### config.mk
export PLATFORM = ihp-sg13g2
export DESIGN_NAME = wb_dst_pipe_flat
export DESIGN_NICKNAME = d
export VERILOG_FILES = /design/src/rtl/wb_dst_pipe_if.sv /design/src/rtl/wb_dst_pipe.sv /design/src/flat_wrapper.sv
export SDC_FILE = /design/constraint.sdc
export NUM_CORES = 1
export LEC_CHECK = 0
export BUFFER_PORTS_ARGS = -buffer_cell sg13g2_buf_4
export CORE_AREA = 18 18 81 84
export CTS_CLUSTER_SIZE = 6
export DETAILED_ROUTE_END_ITERATION = 8
export DIE_AREA = 0 0 99 102
export GPL_TIMING_DRIVEN = 0
export HOLD_SLACK_MARGIN = 0.12
export PLACE_DENSITY_LB_ADDON = 0.08
export SYNTH_ARGS = -nofsm -noshare
export SYNTH_HDL_FRONTEND = slang
export SYNTH_SLANG_ARGS = --single-unit
### constraint.sdc
create_clock -name clk -period 2.6 [get_ports clk]
set_input_delay 0.78 -clock clk [delete_from_list [all_inputs] [get_ports clk]]
set_output_delay 0.78 -clock clk [all_outputs]
set_load 0.005 [all_outputs]
### src/rtl/wb_dst_pipe_if.sv
// Bundle between the decode-stage logic and the write-destination pipeline.
// The two counter outputs exist only when WB_COUNT_EN is defined.
interface wb_dst_pipe_if #(
  parameter int AW = 5
);
  logic          D_valid;
  logic [5:0]    D_op;
  logic [AW-1:0] D_rt;
  logic [AW-1:0] D_rd;
  logic [AW-1:0] D_srcA;
  logic [AW-1:0] D_srcB;
  logic          stall_in;
  logic          flush_E;
  logic          ld_stall;
  logic [AW-1:0] E_dst;
  logic [AW-1:0] M_dst;
  logic [AW-1:0] W_dst;
  logic          E_wen;
  logic          M_wen;
  logic          W_wen;
  logic          rf_we;
  logic [AW-1:0] rf_waddr;
`ifdef WB_COUNT_EN
  logic [31:0]   wb_count;
  logic [31:0]   bubble_count;
`endif

  // Decode-stage side: supplies the instruction fields and pipeline controls.
  modport master (
    output D_valid, D_op, D_rt, D_rd, D_srcA, D_srcB, stall_in, flush_E,
    input  ld_stall, E_dst, M_dst, W_dst, E_wen, M_wen, W_wen, rf_we, rf_waddr
`ifdef WB_COUNT_EN
    , input wb_count, bubble_count
`endif
  );

  // Pipeline side: consumes the fields and reports stage destinations.
  modport slave (
    input  D_valid, D_op, D_rt, D_rd, D_srcA, D_srcB, stall_in, flush_E,
    output ld_stall, E_dst, M_dst, W_dst, E_wen, M_wen, W_wen, rf_we, rf_waddr
`ifdef WB_COUNT_EN
    , output wb_count, bubble_count
`endif
  );
endinterface

### src/rtl/wb_dst_pipe.sv
// Destination-register pipeline: decodes the write target of the D-stage
// instruction, carries it through E/M/W and drives the register-file write
// port at W. Also raises the load-use stall against the D-stage sources.
// Optional macro WB_COUNT_EN adds write-back and bubble counters.
module wb_dst_pipe #(
  parameter int RA_REG = 31,
  parameter int AW     = 5
) (
  input  logic          clk,
  input  logic          rst_n,
  wb_dst_pipe_if.slave  bus
);

  localparam logic [5:0] OP_RTYPE = 6'b000000;
  localparam logic [5:0] OP_JAL   = 6'b000011;
  localparam logic [5:0] OP_ADDI  = 6'b001000;
  localparam logic [5:0] OP_ADDIU = 6'b001001;
  localparam logic [5:0] OP_SLTI  = 6'b001010;
  localparam logic [5:0] OP_ANDI  = 6'b001100;
  localparam logic [5:0] OP_ORI   = 6'b001101;
  localparam logic [5:0] OP_LUI   = 6'b001111;
  localparam logic [5:0] OP_LW    = 6'b100011;

  // E carries the load flag for hazard detection; M and W only need the write.
  typedef struct packed {
    logic          wen;
    logic          load;
    logic [AW-1:0] dst;
  } e_stage_t;

  typedef struct packed {
    logic          wen;
    logic [AW-1:0] dst;
  } wb_stage_t;

  logic [AW-1:0] dst_raw;
  logic          load_raw;
  e_stage_t      d_dec;
  e_stage_t      e_q;
  wb_stage_t     m_q;
  wb_stage_t     w_q;
  logic          bubble;

  // Opcode to destination-register selection.
  always_comb begin
    // NOTE: defaults before the case cover every path, so no latch is inferred.
    dst_raw  = '0;
    load_raw = 1'b0;
    case (bus.D_op)
      OP_RTYPE: dst_raw = bus.D_rd;
      OP_LW: begin
        dst_raw  = bus.D_rt;
        load_raw = 1'b1;
      end
      OP_ADDI, OP_ADDIU, OP_SLTI, OP_ANDI, OP_ORI, OP_LUI: dst_raw = bus.D_rt;
      OP_JAL:  dst_raw = AW'(RA_REG);
      default: ;
    endcase
  end

  // A write to $0 or from an empty slot is dropped here so it never travels.
  always_comb begin
    d_dec.wen  = bus.D_valid & (dst_raw != '0);
    d_dec.dst  = d_dec.wen ? dst_raw : '0;
    d_dec.load = d_dec.wen & load_raw;
  end

  assign bus.ld_stall = bus.D_valid & e_q.load & e_q.wen &
                        ((e_q.dst == bus.D_srcA) | (e_q.dst == bus.D_srcB));

  // Any stall source inserts one bubble; coincident sources do not stack.
  assign bubble = bus.stall_in | bus.flush_E | bus.ld_stall;

  // Stage registers: E takes D or a bubble, M and W always advance.
  always_ff @(posedge clk or negedge rst_n) begin
    if (!rst_n) begin
      e_q <= '0;
      m_q <= '0;
      w_q <= '0;
    end else begin
      // NOTE: non-blocking updates let M and W read the previous E and M values.
      e_q <= bubble ? e_stage_t'('0) : d_dec;
      m_q <= '{wen: e_q.wen, dst: e_q.dst};
      w_q <= m_q;
    end
  end

  assign bus.E_dst    = e_q.dst;
  assign bus.E_wen    = e_q.wen;
  assign bus.M_dst    = m_q.dst;
  assign bus.M_wen    = m_q.wen;
  assign bus.W_dst    = w_q.dst;
  assign bus.W_wen    = w_q.wen;
  assign bus.rf_we    = w_q.wen;
  assign bus.rf_waddr = w_q.dst;

`ifdef WB_COUNT_EN
  logic [31:0] wb_count_q;
  logic [31:0] bubble_count_q;

  // Count retired writes and inserted bubbles; both wrap naturally.
  always_ff @(posedge clk or negedge rst_n) begin
    if (!rst_n) begin
      wb_count_q     <= '0;
      bubble_count_q <= '0;
    end else begin
      if (w_q.wen) wb_count_q     <= wb_count_q + 32'd1;
      if (bubble)  bubble_count_q <= bubble_count_q + 32'd1;
    end
  end

  assign bus.wb_count     = wb_count_q;
  assign bus.bubble_count = bubble_count_q;
`endif

endmodule
### src/flat_wrapper.sv
// flat-port wrapper written by rule: the top's interface ports become plain ports
module wb_dst_pipe_flat 
#(
  parameter int RA_REG = 31,
  parameter int AW     = 5
)
  (clk, rst_n, bus_D_valid, bus_D_op, bus_D_rt, bus_D_rd, bus_D_srcA, bus_D_srcB, bus_stall_in, bus_flush_E, bus_ld_stall, bus_E_dst, bus_M_dst, bus_W_dst, bus_E_wen, bus_M_wen, bus_W_wen, bus_rf_we, bus_rf_waddr);
  wb_dst_pipe_if #(.AW(AW)) bus_i ();
  input  logic clk;
  input  logic rst_n;
  input wire logic [$bits(bus_i.D_valid)-1:0] bus_D_valid;
  input wire logic [$bits(bus_i.D_op)-1:0] bus_D_op;
  input wire logic [$bits(bus_i.D_rt)-1:0] bus_D_rt;
  input wire logic [$bits(bus_i.D_rd)-1:0] bus_D_rd;
  input wire logic [$bits(bus_i.D_srcA)-1:0] bus_D_srcA;
  input wire logic [$bits(bus_i.D_srcB)-1:0] bus_D_srcB;
  input wire logic [$bits(bus_i.stall_in)-1:0] bus_stall_in;
  input wire logic [$bits(bus_i.flush_E)-1:0] bus_flush_E;
  output wire logic [$bits(bus_i.ld_stall)-1:0] bus_ld_stall;
  output wire logic [$bits(bus_i.E_dst)-1:0] bus_E_dst;
  output wire logic [$bits(bus_i.M_dst)-1:0] bus_M_dst;
  output wire logic [$bits(bus_i.W_dst)-1:0] bus_W_dst;
  output wire logic [$bits(bus_i.E_wen)-1:0] bus_E_wen;
  output wire logic [$bits(bus_i.M_wen)-1:0] bus_M_wen;
  output wire logic [$bits(bus_i.W_wen)-1:0] bus_W_wen;
  output wire logic [$bits(bus_i.rf_we)-1:0] bus_rf_we;
  output wire logic [$bits(bus_i.rf_waddr)-1:0] bus_rf_waddr;
  assign bus_i.D_valid = bus_D_valid;
  assign bus_i.D_op = bus_D_op;
  assign bus_i.D_rt = bus_D_rt;
  assign bus_i.D_rd = bus_D_rd;
  assign bus_i.D_srcA = bus_D_srcA;
  assign bus_i.D_srcB = bus_D_srcB;
  assign bus_i.stall_in = bus_stall_in;
  assign bus_i.flush_E = bus_flush_E;
  assign bus_ld_stall = bus_i.ld_stall;
  assign bus_E_dst = bus_i.E_dst;
  assign bus_M_dst = bus_i.M_dst;
  assign bus_W_dst = bus_i.W_dst;
  assign bus_E_wen = bus_i.E_wen;
  assign bus_M_wen = bus_i.M_wen;
  assign bus_W_wen = bus_i.W_wen;
  assign bus_rf_we = bus_i.rf_we;
  assign bus_rf_waddr = bus_i.rf_waddr;
  wb_dst_pipe #(.RA_REG(RA_REG), .AW(AW)) u_core (.clk(clk), .rst_n(rst_n), .bus(bus_i));
endmodule
# Yosys cells after proc, flatten, opt, wreduce, memory -nomap -nowiden
# Cells that the tools add are included.
[totals]
ff_bits = 19
input_bits = 31
out_inout_bits = 25
elab_cells = 32
[classes]
eq_ne = 10
mux = 4
bitwise = 8
reduce_logical = 3
[ops]
columns = ["cell", "count"]
rows = [
  ["6-bit by 4-bit equality test with 1-bit output (second input constant)", 6],
  ["5-bit case mux with 3 select lines", 1],
  ["5-bit equality test", 2],
  ["7-bit two-way mux", 1],
  ["7-bit OR reduction", 1],
  ["6-bit by 2-bit equality test with 1-bit output (second input constant)", 1],
  ["6-bit equality test (second input constant)", 1],
  ["6-bit logical NOT", 1],
  ["1-bit AND", 5],
  ["5-bit two-way mux", 1],
  ["5-bit nonzero test", 1],
  ["1-bit bitwise OR", 3],
  ["1-bit two-way mux", 1],
]

# Logic depth before layout (Yosys ltp)
# Gate-level depths: netlist (run 1).
[logic_depth]
word_depth = 7
depth_mapped = 5
ltp_nobuf = 5

# Least setup slack after synthesis (run 1)
# Ideal clock, no wire load.
[synth_timing]
path_kind = "input-to-output"
from = "input port bus_D_srcB[3]"
to = "output port bus_ld_stall"
arrival_time_ns = 1.149
t_required_ns = 1.820
slack_ns = 0.671
path_stages = 4
path_cell_list = "xor2_1 -> nor3_1 -> a22oi_1 -> nor2_1"
[synth_via]
elab_chain_cells = 3
[synth_rtl]
columns = ["element", "line", "text"]
rows = [
  ["start: declaration", "flat_wrapper.sv:16", "input wire logic [$bits(bus_i.D_srcB)-1:0] bus_D_srcB;"],
  ["5-bit equality test", "wb_dst_pipe.sv:69", "((e_q.dst == bus.D_srcA) | (e_q.dst == bus.D_srcB));"],
  ["1-bit bitwise OR", "wb_dst_pipe.sv:69", ""],
  ["1-bit AND", "wb_dst_pipe.sv:68", "assign bus.ld_stall = bus.D_valid & e_q.load & e_q.wen &"],
  ["end: declaration", "flat_wrapper.sv:19", "output wire logic [$bits(bus_i.ld_stall)-1:0] bus_ld_stall;"],
]
# No other way between the ends.

# Worst setup path in the final report (run 1)
# Same ends and word-level chain as after synthesis.

==> results of run 1 <==
synthesized netlist by cell type, drive strengths merged (2+ instances only):
master | number | area [um^2]
nor2 | 10 | 76.2
a221oi | 6 | 87.1
nor3 | 6 | 54.4
inv | 3 | 16.3
a22oi | 2 | 21.7
and2 | 2 | 18.1
dfrbpq | 19 | 931
xor2 | 10 | 145
a21oi | 2 | 18.1
nand3 | 5 | 45.4
nand2 | 2 | 14.5
buf | 11 | 79.8
o21ai | 3 | 27.2
routing by layer:
layer   routed length (um)  vias to the layer above  GRT usage (%)
Metal1                   -                      445              -
Metal2                2070                      336           14.7
Metal3                1420                       13           6.95
Metal4                  62                        0              0
Metal5                   0                        -              0
final cells by class:
| type | count | area, um^2 | share of cell area [%] |
|---|---|---|---|
| buffer | 11 | 79.8 | 3.21 |
| clock buffer | 5 | 45.4 | 1.82 |
| clock inverter | 1 | 5.44 | 0.219 |
| inverter | 3 | 16.3 | 0.656 |
| multi-input combinational | 55 | 591 | 23.8 |
| sequential | 19 | 931 | 37.4 |
| timing repair buffer | 58 | 820 | 32.9 |
cells by family (layout without fill, tap and decap cells):
kind of cell / count (synthesis) / in the layout / synth area share (%)
AOI/OAI and AO/OA: 13 / 13 / 9.52
xor gates and xnor gates: 10 / 10 / 8.97
buffers and inverters: 14 / 78 / 5.94
DFF: 19 / 19 / 57.5
and+or+nand+nor: 32 / 32 / 18.1
worst register-to-register path: cells and delay by family (launching register included):
kind / cells / stage delay [ns]
compound gates: 1 / 0.15
simple gates: 3 / 0.43
xor+xnor: 1 / 0.13
flops: 1 / 0.23
per-stage QoR:
stage	std cells	instance area, um^2	utilization (%)
6_report	152	2490	62.1
5_1_grt	152	2490	62.1
4_1_cts	152	2490	62.1
3_5_place_dp	146	2440	60.8
3_3_place_gp	143	2420	60.3
2_1_floorplan	88	1620	-
sequential cells by signal, summed over array words and instances, names as in the netlist:
| name | count |
|---|---|
| u_core.e_q | 1 |
| u_core.bus.M_dst | 5 |
| u_core.bus.E_dst | 5 |
| u_core.bus.W_dst | 5 |
| u_core.bus.M_wen | 1 |
| u_core.bus.W_wen | 1 |
| u_core.bus.E_wen | 1 |
worst max-delay path by stage:
stage,to,depth (start not counted),startpoint,slack (ns)
after floorplan,bus_ld_stall,4,bus_D_srcB[3],0.67
after global placement,bus_ld_stall,6,bus_D_srcB[3],0.42
after detailed placement,bus_ld_stall,6,bus_D_srcB[3],0.41
after CTS,bus_ld_stall,6,bus_D_srcB[3],0.41
after global routing,bus_ld_stall,6,bus_D_srcB[3],0.39
final,bus_ld_stall,6,bus_D_srcB[3],0.43
where the power goes:
| part | internal [W] | total [W] | switching, W |
|---|---|---|---|
| clock | 0.0000393 | 0.0000972 | 0.0000579 |
| combinational | 0.0000341 | 0.0000554 | 0.0000212 |
| sequential | 0.000397 | 0.000398 | 0.00000121 |
| total | 0.000470 | 0.000551 | 0.0000803 |
placed cells by master, fill, tap and decap left out, drive strengths merged:
master / instances
a22oi: 2
a221oi: 6
nor3: 6
inv: 4
nand4: 1
nand2b: 1
and2: 2
dfrbpq: 19
nand3: 5
nor4: 1
nor2: 10
and4: 1
nand3b: 1
nor2b: 1
buf: 74
a21oi: 2
xor2: 10
nand2: 2
or3: 1
o21ai: 3
==> impl_metrics.json, run 1 <==
{
  "drc": 0,
  "period_minus_slack_ns": 2.17,
  "n_fill_cell": 196,
  "rows": 17,
  "ir_drop_mv": 1.40,
  "die_x_um": 99,
  "run_status": "finished clean",
  "leakage_nw": 118,
  "coreArea_um2": 4010,
  "fin_crit_sh_pct": 83.4,
  "htreeDepth": 2,
  "gp_congestion": 0.508,
  "clock_skew_ns": 0.00243,
  "path_cells": "buf_4 > xor2_1 > nor3_1 > a22oi_1 > nor2_1 > buf_4",
  "fin_setup_tns_ns": 0,
  "reg2reg_slack_ns": 1.52,
  "drv_fanout": 0,
  "drv_slew": 0,
  "grt_max_degree": 9,
  "critical_path.max_stage_delay_ns": 0.14,
  "io_pins": 56,
  "r2r-start": "u_core.bus.E_dst[2]",
  "slowest_stage": "a22oi_1",
  "synth-seq-cells": 19,
  "power_w": 0.000551,
  "grt.overflow.total": 0,
  "netlist_area_um2": 1620,
  "post-place-ws_ns": 0.413,
  "setup_slack_ns": 0.432,
  "max_freq_mhz": 461,
  "die_area_um2": 10100,
  "grt_setup_unrepaired": "no",
  "antenna_left": 0,
  "cp.buffers_inverters": 2,
  "vias_per_cell": 5.22,
  "grt_pass1_wl_um": 5470,
  "crit_fanout": 3,
  "initial_utilization_pct": 40.4,
  "hold_depth": 0,
  "drt-total-wl_um": 3560,
  "cts-root-buf": "buf_2",
  "hold_end": "u_core.bus.W_wen",
  "hp-start": "u_core.bus.M_wen",
  "syn_avg_cell_area_um2": 18.4,
  "die_y_um": 102,
  "hpwlAfterDp_um": 3110,
  "nets": 184,
  "cts_hold_buf": 0,
  "clk_path_buf_depth": 2,
  "antenna_found_initial": 0,
  "grt_use_total_pct": 5.20,
  "port-buffer-count": 55,
  "diodes": 0,
  "synth_cell_types": 21,
  "grt_pass1_vias": 794,
  "setup_violations": 0,
  "drt_first_pass_iters": 4,
  "maxCapViolCount": 0,
  "cp-end-kind": "primary output",
  "ys_seq_area_share_pct": 57.5,
  "tightest_slew_ns": 0.282,
  "cts_tree": "built",
  "clock_sinks": 19,
  "clk-insertion-delay-late_ns": 0.18,
  "cts_made_buffers": 5,
  "syn-instance-count": 88,
  "required_ns": 1.82,
  "vias": 794,
  "hold_viol_final": 0,
  "postCtsSetupBuffers": 0,
  "powerDensity_nw_per_um2": 221,
  "hold_ws_ns": 0.213,
  "r2r_cells": 5,
  "path_clk_slew_ns": 0.05,
  "drive_above_1_share_pct": 40.8,
  "cp.arrival_ns": 1.39,
  "hp-class": "reg -> reg",
  "drt_iter0_drc": 56,
  "crit_type": "in -> out",
  "postSynthNetCount": 119,
  "slew_headroom_pct": 88.8,
  "cts_resized": 0,
  "r2r-end": "u_core.bus.E_dst[4]",
  "avgRoutedWirePerCell_um": 23.4,
  "path_common_cell": "buf_4",
  "critPathTopFamily": "simple AND/OR/NAND/NOR gates",
  "cp-start-kind": "input pin",
  "synth_ff_type": "dfrbpq_1",
  "areaGrowthSynthToFinish_pct": 53.8,
  "yosysWarnings": 1,
  "tapCellCount": 0
}
(Power assumes the default switching activity.)
==> run 2, diff against run 1 <==
--- a/config.mk
+++ b/config.mk
@@ -5,6 +5,7 @@
 export SDC_FILE = /design/constraint.sdc
 export NUM_CORES = 1
 export LEC_CHECK = 0
+export ABC_AREA = 1
 export BUFFER_PORTS_ARGS = -buffer_cell sg13g2_buf_4
 export CORE_AREA = 18 18 81 84
 export CTS_CLUSTER_SIZE = 6
==> constraint.sdc (replaced) <==
create_clock -name clk -period 2.2 [get_ports clk]
set_input_delay 0.66 -clock clk [delete_from_list [all_inputs] [get_ports clk]]
set_output_delay 0.66 -clock clk [all_outputs]
set_load 0.005 [all_outputs]
==> impl_metrics.json, run 2 <==
{
  "cp-start-kind": "input pin",
  "cts_made_buffers": 5,
  "hp-class": "reg -> reg",
  "clk_path_buf_depth": 2,
  "postSynthNetCount": 133,
  "die_y_um": 102,
  "rows": 17,
  "tapCellCount": 0,
  "crit_type": "in -> out",
  "required_ns": 1.54,
  "fin_crit_sh_pct": 87.2,
  "netlist_area_um2": 1680,
  "port-buffer-count": 55,
  "n_fill_cell": 203,
  "diodes": 0,
  "synth_ff_type": "dfrbpq_1",
  "drv_fanout": 0,
  "synthTopCellsByArea": "dfrbpq_1 (55%), nand2_1 (6.9%), buf_1 (4.8%), nor2b_1 (3.8%), xnor2_1 (3.5%)",
  "hold_end": "u_core.bus.W_dst[2]",
  "fin_setup_tns_ns": 0,
  "vias_per_cell": 4.67,
  "synth_top_area_cell": "dfrbpq_1",
  "grt_max_degree": 9,
  "synthMostInstantiatedCell": "dfrbpq_1",
  "syn_avg_cell_area_um2": 16.5,
  "tightest_slew_ns": 0.218,
  "syn-instance-count": 102,
  "grt_pass1_wl_um": 5850,
  "hp-start": "u_core.bus.M_dst[2]",
  "htreeDepth": 2,
  "drive_above_1_share_pct": 44.6,
  "hold_depth": 0,
  "crit_fanout": 2,
  "wl_metal3_um": 1540,
  "max_freq_mhz": 521,
  "postCtsSetupBuffers": 0,
  "period_minus_slack_ns": 1.92,
  "coreArea_um2": 4010,
  "r2r-start": "u_core.bus.E_dst[2]",
  "run_status": "finished clean",
  "mostFrequentLayoutCell": "buf_4",
  "r2r_cells": 7,
  "wl_metal4_um": 37,
  "initial_utilization_pct": 41.9,
  "slew_headroom_pct": 91.3,
  "final_cell_mix": "buf_4 (55), dfrbpq_1 (19), nand2_1 (16)",
  "drv_slew": 0,
  "die_x_um": 99,
  "grt_use_total_pct": 5.59,
  "hold_viol_final": 0,
  "gp_congestion": 0.519,
  "clock_sinks": 19,
  "setup_violations": 0,
  "metal2_length_um": 2000,
  "power_w": 0.000656,
  "cts_resized": 0,
  "die_area_um2": 10100,
  "cts_tree": "built",
  "grt.overflow.total": 0,
  "ir_drop_mv": 1.29,
  "cts_hold_buf": 0,
  "seqCellArea_um2": 931,
  "drt_first_pass_iters": 4,
  "drc": 0,
  "drt_iter0_drc": 43,
  "io_pins": 56,
  "areaGrowthSynthToFinish_pct": 51.9,
  "nets": 198,
  "antenna_left": 0,
  "yosysWarnings": 1,
  "reg2reg_slack_ns": 1.22,
  "path_clk_slew_ns": 0.06,
  "synth-seq-cells": 19,
  "ys_seq_area_share_pct": 55.5,
  "drt-total-wl_um": 3570,
  "hpwlAfterDp_um": 3120,
  "clock_skew_ns": 0.00545,
  "cts-root-buf": "buf_2",
  "grt_pass1_vias": 842,
  "cp-end-kind": "primary output",
  "synthTopCellsByCount": "dfrbpq_1 (19), nand2_1 (16), buf_1 (11), inv_1 (7), nor2b_1 (7)",
  "r2r-end": "u_core.e_q[5]",
  "grt_setup_unrepaired": "no",
  "synth_cell_types": 18,
  "maxCapViolCount": 0,
  "vias": 775,
  "clk-insertion-delay-late_ns": 0.19,
  "powerDensity_nw_per_um2": 257,
  "cp.arrival_ns": 1.26,
  "yosysTopAreaCellShare_pct": 55.5,
  "hold_ws_ns": 0.209,
  "antenna_found_initial": 0,
  "avgRoutedWirePerCell_um": 21.5,
  "multiInputGateArea_um2": 622,
  "leakage_nw": 113
}
==> run 2: changes by cell type after synthesis, sizes merged, moves of 2 or more <==
cell and change:
a21oi +2, nand2 +19, xnor2 +4, a22oi -2
inv +5, nor2b +8, and2 -2, o21ai -3
xor2 -6, a221oi -6
==> run 2: power by group <==
group | total, W | switching (W) | internal (W)
sequential | 0.000470 | 0.00000132 | 0.000469
clock | 0.000119 | 0.0000727 | 0.0000465
combinational | 0.0000666 | 0.0000249 | 0.0000417
==> run 2: worst max path at each step <==
stage	to	depth (start not counted)	startpoint
floorplan	bus_ld_stall	6	bus_D_srcA[2]
global placement	bus_ld_stall	8	bus_D_srcA[2]
detailed placement	bus_ld_stall	8	bus_D_srcA[2]
CTS	bus_ld_stall	8	bus_D_srcA[2]
global route	bus_ld_stall	8	bus_D_srcA[2]
finish	bus_ld_stall	8	bus_D_srcA[2]
==> run 2: logic make-up (layout without fill, tap and decap cells) <==
| kind of cell | count (synthesis) | after routing | share of synthesized area, % |
|---|---|---|---|
| compound gates | 4 | 4 | 2.16 |
| xor+xnor | 8 | 8 | 6.92 |
| buf+inv | 19 | 83 | 7.46 |
| flops | 19 | 19 | 55.5 |
| simple gates | 52 | 52 | 28.0 |
==> run 2: through the flow <==
stage / instances / util [%] / setup slack, ns / instance area, um^2
after global placement: 157 / 61.8 / 0.289 / 2480
after detailed placement: 160 / 62.3 / 0.276 / 2500
after floorplan: 102 / - / 0.497 / 1680
after global routing: 166 / 63.6 / 0.199 / 2550
final: 166 / 63.6 / 0.281 / 2550
after CTS: 166 / 63.6 / 0.275 / 2550
==> run 2: metal layers <==
| metal | part of all wire (%) | track usage (%) | up-vias |
|---|---|---|---|
| Metal5 | 0 | 0 | - |
| Metal4 | 1.0 | 0 | 0 |
| Metal3 | 43 | 8.55 | 14 |
| Metal2 | 56 | 14.4 | 308 |
| Metal1 | - | - | 453 |
==> run 2: critical path, cell delays in order <==
cell	delay, ns
buf_4	0.06
xor2_1	0.09
nor3_1	0.10
nand3_1	0.10
nand2_1	0.05
nand2_1	0.07
inv_1	0.04
buf_4	0.09
==> run 2: final cells by class <==
type	count	area share, %
Sequential cell	19	36.5
Clock buffer	5	1.78
Buffer	11	3.13
Multi-Input combinational cell	64	24.4
Clock inverter	1	0.214
Timing Repair Buffer	58	32.2
Inverter	8	1.78
==> run 3, diff against run 2 <==
--- a/config.mk
+++ b/config.mk
@@ -13,7 +13,7 @@
 export DIE_AREA = 0 0 99 102
 export GPL_TIMING_DRIVEN = 0
 export HOLD_SLACK_MARGIN = 0.12
-export PLACE_DENSITY_LB_ADDON = 0.08
+export PLACE_DENSITY_LB_ADDON = 0.15
 export SYNTH_ARGS = -nofsm -noshare
 export SYNTH_HDL_FRONTEND = slang
 export SYNTH_SLANG_ARGS = --single-unit
==> impl_metrics.json, run 3 (same netlist as run 2, synthesis figures left out) <==
{
  "nets": 198,
  "max_freq_mhz": 514,
  "final_cell_mix": "buf_4 (55), dfrbpq_1 (19), nand2_1 (16)",
  "clock_skew_ns": 0.00499,
  "hold_viol_final": 0,
  "vias": 803,
  "required_ns": 1.54,
  "port-buffer-count": 55,
  "reg2reg_slack_ns": 1.21,
  "seqCellArea_um2": 931,
  "postCtsSetupBuffers": 0,
  "leakage_nw": 115,
  "crit_end": "bus_ld_stall",
  "hp-class": "reg -> reg",
  "gp_congestion": 0.505,
  "cts_made_buffers": 5,
  "htreeDepth": 2,
  "cts_hold_buf": 0,
  "diodes": 0,
  "rows": 17,
  "tapCellCount": 0,
  "drt-total-wl_um": 3620,
  "cts_tree": "built",
  "grt_pass1_vias": 820,
  "die_area_um2": 10100,
  "drv_slew": 0,
  "cp.arrival_ns": 1.29,
  "setup_slack_ns": 0.254,
  "post-place-ws_ns": 0.265,
  "cp-end-kind": "primary output",
  "die_x_um": 99,
  "grt_setup_unrepaired": "no",
  "crit_start": "bus_D_srcB[0]",
  "grt.overflow.total": 0,
  "mostFrequentLayoutCell": "buf_4",
  "io_pins": 56,
  "drive_above_1_share_pct": 44.6,
  "drt_iter0_drc": 49,
  "r2r_cells": 7,
  "ir_drop_mv": 1.98,
  "crit_type": "in -> out",
  "areaGrowthSynthToFinish_pct": 51.9,
  "cts_resized": 0,
  "multiInputGateArea_um2": 622,
  "drv_fanout": 0,
  "crit_fanout": 2,
  "powerDensity_nw_per_um2": 256,
  "drt_first_pass_iters": 4,
  "path_clk_slew_ns": 0.05,
  "clk_path_buf_depth": 2,
  "run_status": "finished clean",
  "slew_headroom_pct": 91.4,
  "grt_pass1_wl_um": 5520,
  "setup_violations": 0,
  "period_minus_slack_ns": 1.95,
  "vias_per_cell": 4.84,
  "cp-start-kind": "input pin",
  "fin_setup_tns_ns": 0,
  "r2r-end": "u_core.e_q[5]",
  "n_fill_cell": 196,
  "die_y_um": 102,
  "drc": 0,
  "antenna_found_initial": 0,
  "clk-insertion-delay-late_ns": 0.19,
  "grt_use_total_pct": 5.26,
  "maxCapViolCount": 0,
  "grt_max_degree": 9,
  "tightest_slew_ns": 0.216,
  "initial_utilization_pct": 41.9,
  "hpwlAfterDp_um": 3150,
  "clock_sinks": 19,
  "avgRoutedWirePerCell_um": 21.8,
  "r2r-start": "u_core.bus.E_dst[0]",
  "cts-root-buf": "buf_2",
  "antenna_left": 0,
  "postLayoutCoreUtil_pct": 63.6,
  "fin_crit_sh_pct": 88.4,
  "coreArea_um2": 4010
}
==> run 3: cell counts in the layout (fill, tap and decap cells not counted) <==
Identical to the previous run, type by type.
==> run 3: critical path, cell delays in order <==
cell and delay [ns]:
buf_4 0.06, xor2_1 0.09, nor2_1 0.10, nand4_1 0.12
nand2_1 0.07, nand2_1 0.07, inv_1 0.04, buf_4 0.09
==> run 3: worst min path at each step <==
stage	from	end	cells past startpoint
6_report	u_core.bus.M_wen	u_core.bus.W_wen	0
5_1_grt	u_core.bus.M_dst[4]	u_core.bus.W_dst[4]	0
4_1_cts	u_core.bus.M_wen	u_core.bus.W_wen	0
3_5_place_dp	u_core.bus.M_wen	u_core.bus.W_wen	0
3_3_place_gp	u_core.bus.M_wen	u_core.bus.W_wen	0
2_1_floorplan	u_core.bus.M_dst[0]	u_core.bus.W_dst[0]	0
==> run 3: stage by stage <==
step / area (um^2) / std cells / hold slack, ns / power, W
final: 2550 / 166 / 0.211 / 0.000652
after global routing: 2550 / 166 / 0.225 / 0.000677
after CTS: 2550 / 166 / 0.212 / 0.000659
after detailed placement: 2500 / 160 / 0.198 / 0.000545
after global placement: 2480 / 157 / 0.197 / 0.000542
after floorplan: 1680 / 102 / 0.200 / 0.000499
==> run 3: area by class of cell <==
cell class                 count  area share, %
sequential                    19           36.5
timing repair buffer          58           32.2
multi-input combinational     64           24.4
buffer                        11           3.13
clock buffer                   5           1.78
inverter                       8           1.78
clock inverter                 1          0.214
==> run 3: metal layers <==
metal   up-vias  routed length (um)  track usage, %
Metal1      451                   -               -
Metal2      346                2070            13.5
Metal3        6                1530            8.03
Metal4        0                  11               0
Metal5        -                   0               0
==> run 3: power by group <==
part	switching [W]	total [W]	internal, W
sequential	0.00000135	0.000470	0.000469
combinational	0.0000249	0.0000666	0.0000417
clock	0.0000688	0.000115	0.0000464
